$ cat config.mk
export PLATFORM = ihp-sg13g2
export DESIGN_NAME = fwpit_irqc
export DESIGN_NICKNAME = d
export VERILOG_FILES = /design/src/rtl/fwpit_pkg.sv /design/src/rtl/fwpit_irqc_prienc.sv /design/src/rtl/fwpit_irqc.sv
export SDC_FILE = /design/constraint.sdc
export NUM_CORES = 1
export LEC_CHECK = 0
export ABC_AREA = 0
export BUFFER_PORTS_ARGS = -buffer_cell sg13g2_buf_2
export CAP_MARGIN = 20
export CORE_ASPECT_RATIO = 0.7
export CORE_MARGIN = 20
export CORE_UTILIZATION = 55
export DETAILED_ROUTE_END_ITERATION = 8
export PLACE_DENSITY = 0.81
export SLEW_MARGIN = 25
export SYNTH_ARGS = -nofsm -noshare
export SYNTH_HDL_FRONTEND = slang
export SYNTH_HIERARCHICAL = 1
export SYNTH_SLANG_ARGS = --single-unit
export TNS_END_PERCENT = 50
$ cat constraint.sdc
create_clock -name clock -period 3.49 [get_ports clock]
set_clock_uncertainty 0.2 [all_clocks]
set_input_delay 0.698 -clock clock [delete_from_list [all_inputs] [get_ports clock]]
set_output_delay 0.698 -clock clock [all_outputs]
set_load 0.01 [all_outputs]
$ cat src/rtl/fwpit_pkg.sv
// fwpit_pkg: register map and VECTOR field layout shared by the interrupt controller.
package fwpit_pkg;
  localparam logic [2:0] ADR_RAW    = 3'd0;
  localparam logic [2:0] ADR_ENABLE = 3'd1;
  localparam logic [2:0] ADR_ACTIVE = 3'd2;
  localparam logic [2:0] ADR_CLEAR  = 3'd3;
  localparam logic [2:0] ADR_MODE   = 3'd4;
  localparam logic [2:0] ADR_VECTOR = 3'd5;
  localparam logic [2:0] ADR_SET    = 3'd6;
  localparam int VEC_VALID = 31;
  localparam int VEC_IDX_W = 5;
  function automatic logic [31:0] byte_mask(input logic [3:0] sel);
    return {{8{sel[3]}}, {8{sel[2]}}, {8{sel[1]}}, {8{sel[0]}}};
  endfunction
endpackage

$ cat src/rtl/fwpit_irqc_prienc.sv
// fwpit_irqc_prienc: lowest-index-wins priority encoder.
module fwpit_irqc_prienc #(
  parameter int N = 8
) (
  input  logic [N-1:0] req,
  output logic         valid,
  output logic [4:0]   idx
);
  always_comb begin
    idx = '0;
    for (int i = N - 1; i >= 0; i--) if (req[i]) idx = 5'(i);
  end
  assign valid = |req;
endmodule

$ cat src/rtl/fwpit_irqc.sv
// fwpit_irqc: Wishbone-mapped interrupt controller with per-source edge/level latching.
module fwpit_irqc
  import fwpit_pkg::*;
#(
  parameter int               N_IRQ        = 8,
  parameter logic [N_IRQ-1:0] RESET_ENABLE = '0
) (
  input  logic             clock,
  input  logic             reset,
  input  logic [2:0]       rt_adr,
  input  logic [31:0]      rt_dat_w,
  output logic [31:0]      rt_dat_r,
  input  logic             rt_cyc,
  input  logic             rt_stb,
  input  logic             rt_we,
  input  logic [3:0]       rt_sel,
  output logic             rt_ack,
  output logic             rt_err,
  input  logic [N_IRQ-1:0] irq_i,
  output logic             irq_o
);
  // Registers are kept 32 bits wide; bits at or above N_IRQ are forced to 0 by msk.
  localparam logic [31:0] MSK = 32'((64'd1 << N_IRQ) - 64'd1);
  logic [31:0] raw, enable, mode, active, wm, wd, clr, set, hw, irq_w, prev_w, rd, vec;
  logic [N_IRQ-1:0] prev;
  logic req, wr, vld;
  logic [4:0] idx;
  assign rt_err = 1'b0;
  assign req    = rt_cyc & rt_stb & ~rt_ack;
  assign wr     = req & rt_we;
  assign wm     = byte_mask(rt_sel);
  assign wd     = rt_dat_w & wm & MSK;
  assign clr    = (wr && rt_adr == ADR_CLEAR) ? wd : '0;
  assign set    = (wr && rt_adr == ADR_SET) ? wd : '0;
  assign irq_w  = 32'(irq_i);
  assign prev_w = 32'(prev);
  // Level sources set every cycle they are high; edge sources only on 0->1.
  assign hw     = irq_w & (~mode | ~prev_w);
  assign active = raw & enable;
  fwpit_irqc_prienc #(.N(N_IRQ)) u_prienc (
    .req(active[N_IRQ-1:0]),
    .valid(vld),
    .idx(idx)
  );
  always_comb begin
    vec = '0;
    vec[VEC_VALID] = vld;
    vec[VEC_IDX_W-1:0] = idx;
    rd = '0;
    case (rt_adr)
      ADR_RAW:    rd = raw;
      ADR_ENABLE: rd = enable;
      ADR_ACTIVE: rd = active;
      ADR_MODE:   rd = mode;
      ADR_VECTOR: rd = vec;
      default:    rd = '0;
    endcase
  end
  always_ff @(posedge clock or posedge reset) begin
    if (reset) begin
      raw      <= '0;
      enable   <= 32'(RESET_ENABLE);
      mode     <= '0;
      prev     <= '0;
      rt_ack   <= 1'b0;
      rt_dat_r <= '0;
      irq_o    <= 1'b0;
    end else begin
      raw      <= (raw & ~clr) | hw | set;
      enable   <= (wr && rt_adr == ADR_ENABLE) ? (enable & ~wm) | wd : enable;
      mode     <= (wr && rt_adr == ADR_MODE) ? (mode & ~wm) | wd : mode;
      prev     <= irq_i;
      rt_ack   <= req;
      rt_dat_r <= req ? rd : '0;
      irq_o    <= |active;
    end
  end
endmodule

==> impl_metrics.tcl, run 1 <==
set metrics [dict create \
    drv_fanout 1 \
    cts_buffers 49 \
    ctsResizeCount 0 \
    critPathLaunchType "input port" \
    post-route-util_pct 73.3 \
    max_freq_mhz 520 \
    cts_hold_buf 0 \
    fin_cells 546 \
    portBuffers 61 \
    tns_ns 0 \
    worst_pin_slew_ns 0.585 \
    dpl.hpwl_mm 10.5 \
    drc 0 \
    metal3_length_mm 6.91 \
    placed_area_sq_um 9030 \
    status "finished with violations" \
    finalHoldViolCount 0 \
    grtUsageTotal_pct 7.98 \
    yosys.area.top_type "dfrbpq_1" \
    clockBufferDepth 3 \
    cts.clk_slew.worst_paths_ns 0.02 \
    path_delay_family "buffers and inverters" \
    cts_tree "built" \
    cpPeakStageDelay_ns 0.23 \
    synthTopCellsByArea "dfrbpq_1 (67%), nor2b_1 (5.6%), a22oi_1 (5.2%)" \
    dp_cells 483 \
    die_x_microns 188 \
    nNetsFinal 586 \
    gp_congestion 0.505 \
    start_util_pct 57.9 \
    die_height_microns 143 \
    path_max_fanout 8 \
    antenna_found_initial 0 \
    wl_mm 15.4 \
    antenna_cells 0 \
    crit_type "in2reg" \
    io_pins 87 \
    peakVddDrop_uv 4720 \
    yosysWarnings 4 \
    setup_ws_ns 1.57 \
    ys.flop_type "dfrbpq_1" \
    cts_root_buf "buf_8" \
    path_buf_inv 4 \
    clock_latency_ns 0.36 \
    crit_top_cell "buf_1" \
    p_leak_nw 329 \
    end_kind "flop" \
    period_share_pct 55.1 \
    metal4_length_microns 435 \
    via_per_inst 6.31 \
    synth.distinct_cells 27 \
    yosysMostFrequentCell "dfrbpq_1" \
    fin_area_sq_um 10600 \
    area_growth_pct 26.7 \
    fillers 593 \
    slew-limit-headroom_pct 76.7 \
    grt_start_max_net_pins 17 \
    pre_cts_ws_ns 1.31 \
    first_global_vias 3595 \
    grt_first_pass_wirelength_mm 24.4 \
    p_per_area_nw_per_um2 362 \
    period_needed_ns 1.92 \
    avgSynthCellArea_sq_um 20.7 \
    vias 3445 \
    drv_slew 0 \
    tap_cells 0 \
    ant_nets 0 \
    synth_area_sq_um 8380 \
    drive_gt1_share_pct 23.1 \
    required_ns 3.51 \
    coreArea_sq_um 14500 \
    crit_chain "buf_2 -> buf_1 -> nand2b_1 -> nor2_2 -> buf_1 -> buf_1 -> a22oi_1 -> nor2_1" \
    grt_overflow 0 \
    synth_seq_area_share_pct 66.7 \
    clkSinkCount 114 \
    drv_cap 0 \
    syn_inst 405 \
    die_area_sq_um 26900 \
    dr.pass1.iters 4 \
    netlist.area_leader.share_pct 66.7 \
    crit_arrival_ns 1.94 \
    synth_common_cells "dfrbpq_1 (114), nor2b_1 (52), a22oi_1 (40)" \
    setup_viol 0 \
    drt_iter0_markers 230 \
    cts_max_level 5 \
    rows 26 \
    hold_class "reg2reg" \
    grt_setup_unrepaired "no" \
    routedLengthmetal2_mm 8.07 \
    post-cts-setup-buffers 0 \
    wl_per_cell_microns 28.2 \
    slowest_stage "buf_1" \
    violations "fanout limit" \
    synth-seq-cells 114 \
]
==> worst paths after layout <==
path | from | cells past startpoint | slack, ns | to
worst max-delay path | rt_adr[2] | 8 | 1.57 | rt_dat_r[11]
worst min register to register | enable[18] | 1 | 0.07 | enable[18]
max in group asynchronous | reset | 5 | 1.91 | rt_dat_r[31]
min in group asynchronous | reset | 2 | 0.46 | enable[31]
worst max register to register | rt_ack | 5 | 1.93 | mode[25]
worst min-delay path | enable[18] | 1 | 0.07 | enable[18]
==> through the flow <==
step / total power [mW] / hold WS [ns]
after floorplan: 1.92 / 0.0565
final: 3.84 / 0.0716
after global routing: 3.94 / 0.0806
after CTS: 3.85 / 0.0754
after detailed placement: 1.96 / 0.0676
after global placement: 1.95 / 0.0655
==> logic make-up after synthesis <==
group / Yosys count / share of synthesized area (%)
buffers and inverters: 39 / 3.25
AOI/OAI and AO/OA: 68 / 8.21
muxes: 17 / 3.68
other: 2 / 0.173
DFF: 114 / 66.7
and+or+nand+nor: 165 / 18.0
==> sequential cells by signal, summed over array words and instances, names as in the netlist <==
| signal | cells |
|---|---|
| enable | 32 |
| mode | 32 |
| prev | 8 |
| rt_dat_r | 32 |
| raw | 8 |
| rt_ack | 1 |
| irq_o | 1 |
==> layout by cell type, fill, tap and decap left out, types with 3 or more instances in the layout <==
| cell | instances |
|---|---|
| a21oi_1 | 14 |
| a22oi_1 | 40 |
| and2_1 | 8 |
| buf_1 | 36 |
| buf_16 | 16 |
| buf_2 | 61 |
| buf_8 | 33 |
| dfrbpq_1 | 114 |
| inv_1 | 33 |
| mux2_1 | 17 |
| nand2_1 | 28 |
| nand2b_1 | 8 |
| nand3_1 | 5 |
| nand3b_1 | 4 |
| nor2_1 | 32 |
| nor2_2 | 3 |
| nor2b_1 | 52 |
| nor3_1 | 8 |
| nor3_2 | 8 |
| o21ai_1 | 14 |
| tielo | 3 |
==> where the power goes <==
group / total [mW] / internal [mW] / switching [mW]
clock: 1.89 / 1.37 / 0.520
combinational: 0.141 / 0.0572 / 0.0843
sequential: 1.81 / 1.80 / 0.0145
total: 3.84 / 3.22 / 0.619
==> area by class of cell <==
type | instances | area (sq um) | area share (%)
multi-input cells | 250 | 2510 | 23.6
repair buffers | 97 | 815 | 7.68
inverters | 19 | 103 | 0.975
tie cells | 3 | 21.8 | 0.205
clock buffers | 49 | 1500 | 14.2
flip-flops and latches | 114 | 5580 | 52.6
clock inverters | 14 | 76.2 | 0.718
==> metal layers <==
| layer | up-vias | GRT usage, % | part of all wire (%) |
|---|---|---|---|
| Metal1 | 1736 | - | - |
| Metal2 | 1636 | 20.4 | 52 |
| Metal3 | 73 | 12.6 | 45 |
| Metal4 | 0 | 0 | 2.8 |
| Metal5 | - | 0 | 0 |
Note: power is estimated with default switching activity, not from simulation.
==> inputs of run 2 (changes only) <==
- clock period: 3.49 -> 1.8 ns (I/O delays scaled with it)
==> run 2 against run 1 <==
  * The run still ends with fanout limit unresolved
  * Sequential power up 94%
  * Final area rose by 3.4%
  * Die area is the same
  * Sequential share of layout area fell by 1.7 points
  * Register-to-register slack worse by 1.5 ns
  * Cell count grew 5.3%
  * Global-route usage is 0.052 points lower
  * Clock-buffer cell count stayed put
==> impl_metrics.tcl, run 2 (synthesized netlist as in run 1, its figures left out) <==
set metrics [dict create \
    die_height_microns 143 \
    end_kind "flop" \
    r2r-start "rt_ack" \
    grt_start_max_net_pins 17 \
    cts_tree "built" \
    netSwitchingFraction_pct 16.0 \
    pwr-share-seq_pct 47.1 \
    max_freq_mhz 606 \
    wl_mm 15.5 \
    die_x_microns 188 \
    antenna_found_initial 0 \
    min_from "rt_dat_w[2]" \
    first_global_vias 3694 \
    switching_power_mw 1.19 \
    hold_class "in2reg" \
    vias 3458 \
    slew-limit-headroom_pct 87.6 \
    reg.largest.list "enable (32), mode (32), rt_dat_r (32)" \
    ant_nets 0 \
    fillers 540 \
    p_clk_share_pct 48.9 \
    p_per_area_nw_per_um2 680 \
    grt_first_pass_wirelength_mm 24.2 \
    crit_type "in2reg" \
    drt_iter0_markers 277 \
    slowest_stage "dlygate4sd3_1" \
    wl_per_cell_microns 27.0 \
    path_delay_family "buffers and inverters" \
    rows 26 \
    final_common_cell "dfrbpq_1" \
    io_pins 87 \
    start_util_pct 57.9 \
    cpPeakStageDelay_ns 0.36 \
    cts_max_level 5 \
    coreArea_sq_um 14500 \
    setup_viol 0 \
    fin_area_sq_um 11000 \
    tap_cells 0 \
    cts_root_buf "buf_8" \
    via_per_inst 6.01 \
    period_share_pct 91.6 \
    grtUsageTotal_pct 7.92 \
    dpl.hpwl_mm 11.0 \
    path_max_fanout 8 \
    drv_slew 0 \
    portBuffers 61 \
    drv_fanout 1 \
    crit_arrival_ns 1.69 \
    cts_buffers 49 \
    crit_top_cell "buf_2" \
    worst_pin_slew_ns 0.310 \
    status "finished with violations" \
    gp_congestion 0.506 \
    required_ns 1.84 \
    fin_cells 575 \
    cts.clk_slew.worst_paths_ns 0.02 \
    die_area_sq_um 26900 \
    clockBufferDepth 3 \
    area_growth_pct 31.0 \
    period_needed_ns 1.65 \
    finalHoldViolCount 0 \
    p_leak_nw 321 \
    final_cell_mix "dfrbpq_1 (114), buf_2 (66), nor2b_1 (52), buf_1 (46), a22oi_1 (40)" \
    grt_setup_unrepaired "no" \
    drv_cap 0 \
    tns_ns 0 \
    placed_area_sq_um 9200 \
    drive_gt1_share_pct 23.3 \
    startpoint "rt_adr[1]" \
    clock_latency_ns 0.36 \
    antenna_cells 0 \
    ctsResizeCount 0 \
    dp_cells 500 \
    peakVddDrop_uv 5380 \
    dr.pass1.iters 4 \
    p_int_mw 6.27 \
    nNetsFinal 615 \
    critPathLaunchType "input port" \
    drc 0 \
    grt_overflow 0 \
    clkSinkCount 114 \
    violations "fanout limit" \
    p_comb_share_pct 4.0 \
    path_buf_inv 3 \
    crit_chain "dlygate4sd3_1 -> buf_2 -> nand2b_2 -> or2_1 -> nor3_2 -> buf_2 -> mux2_1" \
]
==> run 2: routing by layer <==
layer	vias to the layer above	share of wire, %	global-route usage (%)	wire length [microns]
Metal5	-	0	0	0
Metal4	0	2.5	0	381
Metal3	64	45	13.1	7020
Metal2	1603	52	19.5	8120
Metal1	1791	-	-	-
==> run 2: worst register-to-register path, stage delays in order, from the launching register on <==
cell      delay, ns
dfrbpq_1       0.20
nand3b_1       0.16
buf_1          0.16
buf_2          0.16
nor3_2         0.29
nor2b_1        0.12
==> run 2: path summary, 6_finish.rpt <==
kind,depth (start not counted),endpoint,slack (ns)
worst max-delay path,7,enable[4],0.15
worst min-delay path,2,enable[2],0.02
worst max register to register,5,mode[22],0.38
worst min register to register,1,mode[18],0.07
max in group asynchronous,6,rt_dat_r[16],0.66
min in group asynchronous,2,enable[20],0.08
==> run 2: through the flow <==
stage	total power [mW]	setup WS [ns]	hold WS, ns	util, %
finish	7.46	0.151	0.0172	75.8
global route	7.65	0.0694	0.000555	75.8
CTS	7.49	0.165	0.00548	75.7
detailed placement	3.81	0.173	0.0681	63.5
global placement	3.80	0.194	0.0656	63.5
floorplan	3.71	0.0331	0.0565	-
==> run 2: area by class of cell <==
cell class	instances	area, sq um	area share (%)
Timing Repair Buffer	126	1180	10.7
Inverter	19	105	0.959
Clock buffer	49	1500	13.7
Sequential cell	114	5580	50.9
Clock inverter	14	76.2	0.694
Tie cell	3	21.8	0.198
Multi-Input combinational cell	250	2510	22.8
==> run 2: power groups by stage <==
stage | combinational, mW | sequential [mW] | clock (mW)
after CTS | 0.295 | 3.51 | 3.68
after detailed placement | 0.279 | 3.53 | 0
final | 0.300 | 3.51 | 3.65
after global routing | 0.326 | 3.51 | 3.81
after global placement | 0.266 | 3.53 | 0
after floorplan | 0.178 | 3.53 | 0
==> run 2: timing repair <==
item	in CTS	in global routing
hold buffers	11	1
endpoints found under the hold margin	16	1
setup buffers	0	0
setup endpoints to repair	0	0
==> inputs of run 3 (changes only) <==
==> constraint.sdc (replaced) <==
create_clock -name clock -period 1.8 [get_ports clock]
set_clock_uncertainty 0.2 [all_clocks]
set_input_delay 0.09 -clock clock [delete_from_list [all_inputs] [get_ports clock]]
set_output_delay 0.09 -clock clock [all_outputs]
set_load 0.01 [all_outputs]
==> run 3 against run 2 <==
  * The run still ends with fanout limit unresolved
  * Hold slack gained 0.019 ns
  * Via count grew 4.7%
  * First-iteration DRC count shrank 5.1%
  * Cell count grew 2.8%
  * Die area is the same
  * Sequential share of layout area shrank 1.5 points
  * Setup slack lost 0.13 ns
==> impl_metrics.tcl, run 3 (synthesized netlist as in run 1, its figures left out) <==
set metrics [dict create \
    final_cell_mix "dfrbpq_1 (114), buf_2 (65), nor2b_1 (52), a22oi_1 (40), dlygate4sd3_1 (38)" \
    first_global_vias 3749 \
    grt_setup_unrepaired "no" \
    drv_slew 0 \
    hold_depth 2 \
    reg.largest.list "enable (32), mode (32), rt_dat_r (32)" \
    hold_class "in2reg" \
    peakVddDrop_uv 7530 \
    cpPeakStageDelay_ns 0.43 \
    post-route-util_pct 78.2 \
    path_delay_family "buffers and inverters" \
    io_pins 87 \
    area_growth_pct 35.1 \
    via_per_inst 6.13 \
    grtUsageTotal_pct 8.51 \
    die_height_microns 143 \
    status "finished with violations" \
    crit_top_cell "dlygate4sd3_1" \
    die_x_microns 188 \
    r2r_end "enable[24]" \
    nNetsFinal 631 \
    grt_first_pass_wirelength_mm 25.9 \
    drt_iter0_markers 263 \
    path_max_fanout 4 \
    drv_cap 0 \
    gp_congestion 0.500 \
    multi_input_area_sq_um 2510 \
    p_per_area_nw_per_um2 664 \
    clockBufferDepth 3 \
    post-cts-setup-buffers 0 \
    finalHoldViolCount 0 \
    p_leak_nw 307 \
    setup_viol 0 \
    cts_max_level 5 \
    wl_per_cell_microns 28.6 \
    rows 26 \
    portBuffers 61 \
    dpl.hpwl_mm 11.0 \
    period_share_pct 98.7 \
    clkSinkCount 114 \
    cts_buffers 49 \
    start_util_pct 57.9 \
    antenna_cells 0 \
    wl_mm 16.9 \
    die_area_sq_um 26900 \
    worst_pin_slew_ns 0.412 \
    vias 3620 \
    max_freq_mhz 563 \
    crit_arrival_ns 1.81 \
    tap_cells 0 \
    r2r_slack_ns 0.18 \
    final_common_cell "dfrbpq_1" \
    violations "fanout limit" \
    slowest_stage "dlygate4sd3_1" \
    antenna_found_initial 0 \
    grt_overflow 0 \
    r2r_cells 5 \
    cts_tree "built" \
    drc 0 \
    crit_type "in2reg" \
    ant_nets 0 \
    drv_fanout 1 \
    drive_gt1_share_pct 22.7 \
    finalPower_mw 7.52 \
    coreArea_sq_um 14500 \
    critPathLaunchType "input port" \
    hold_slack_ns 0.0362 \
    crit_chain "dlygate4sd3_1 -> buf_2 -> nand2_2 -> dlygate4sd3_1 -> nor4_2 -> a22oi_1 -> nand2_1 -> dlygate4sd3_1" \
    register_area_sq_um 5580 \
    clock_latency_ns 0.36 \
    period_needed_ns 1.78 \
    cts_root_buf "buf_8" \
    required_ns 1.84 \
    path_buf_inv 4 \
    end_kind "flop" \
    fillers 508 \
    dr.pass1.iters 4 \
    r2r-start "rt_ack" \
    grt_start_max_net_pins 17 \
    cts.clk_slew.worst_paths_ns 0.02 \
    tns_ns 0 \
    hold-path-endpoint "prev[1]" \
    min_from "irq_i[1]" \
    slew-limit-headroom_pct 83.6 \
]
## run 3: cell types whose count changed in the layout (fill, tap and decap cells not counted)
| cell | previous run | this run |
|---|---|---|
| buf_4 | 0 | 1 |
| buf_1 | 46 | 37 |
| nand2_2 | 1 | 2 |
| nand2_1 | 28 | 27 |
| buf_8 | 35 | 34 |
| buf_2 | 66 | 65 |
| dlygate4sd3_1 | 12 | 38 |
## run 3: worst reg2reg max path, stage delays in order (launching register included)
cell and delay, ns:
dfrbpq_1 0.19, nand3b_1 0.30, buf_1 0.24, buf_1 0.15
nor3_2 0.30, nor2b_1 0.11
## run 3: worst max path at each step
| stage | cells after the start | slack (ns) | startpoint | to |
|---|---|---|---|---|
| detailed placement | 4 | 0.28 | rt_ack | rt_dat_r[0] |
| floorplan | 1 | 0.30 | reset | enable[0] |
| global placement | 6 | 0.35 | rt_adr[1] | enable[6] |
| global route | 9 | 0.005 | rt_adr[0] | rt_dat_r[28] |
| finish | 8 | 0.02 | rt_we | raw[5] |
| CTS | 8 | 0.02 | rt_we | raw[5] |
## run 3: layout make-up
type,count,share of cell area [%]
Multi-Input combinational cell,250,22.2
Clock buffer,49,13.3
Tie cell,3,0.192
Sequential cell,114,49.3
Timing Repair Buffer,142,13.4
Inverter,19,0.930
Clock inverter,14,0.673
## run 3: timing repair
item | in CTS | in global routing
gates resized for setup | 0 | 1
hold buffers | 38 | 0
endpoints found under the setup margin | 0 | 1
endpoints found under the hold margin | 104 | 0
## run 3: power breakdown
| part | internal [mW] | switching, mW |
|---|---|---|
| Combinational | 0.157 | 0.177 |
| Clock | 2.65 | 1.03 |
| Sequential | 3.48 | 0.0279 |
| Total | 6.29 | 1.23 |
## run 3: per-layer routing
metal / GRT usage (%) / vias up / wire length (microns)
Metal1: - / 1820 / -
Metal2: 22.2 / 1695 / 8940
Metal3: 12.8 / 105 / 7290
Metal4: 0.401 / 0 / 699
Metal5: 0 / - / 0
## run 3: through the flow
step | cells | area, sq um | setup WS, ns
4_1_cts | 591 | 11300 | 0.0190
3_5_place_dp | 490 | 9120 | 0.282
6_report | 591 | 11300 | 0.0233
3_3_place_gp | 490 | 9120 | 0.353
5_1_grt | 591 | 11300 | 0.00464
2_1_floorplan | 406 | 8390 | 0.303
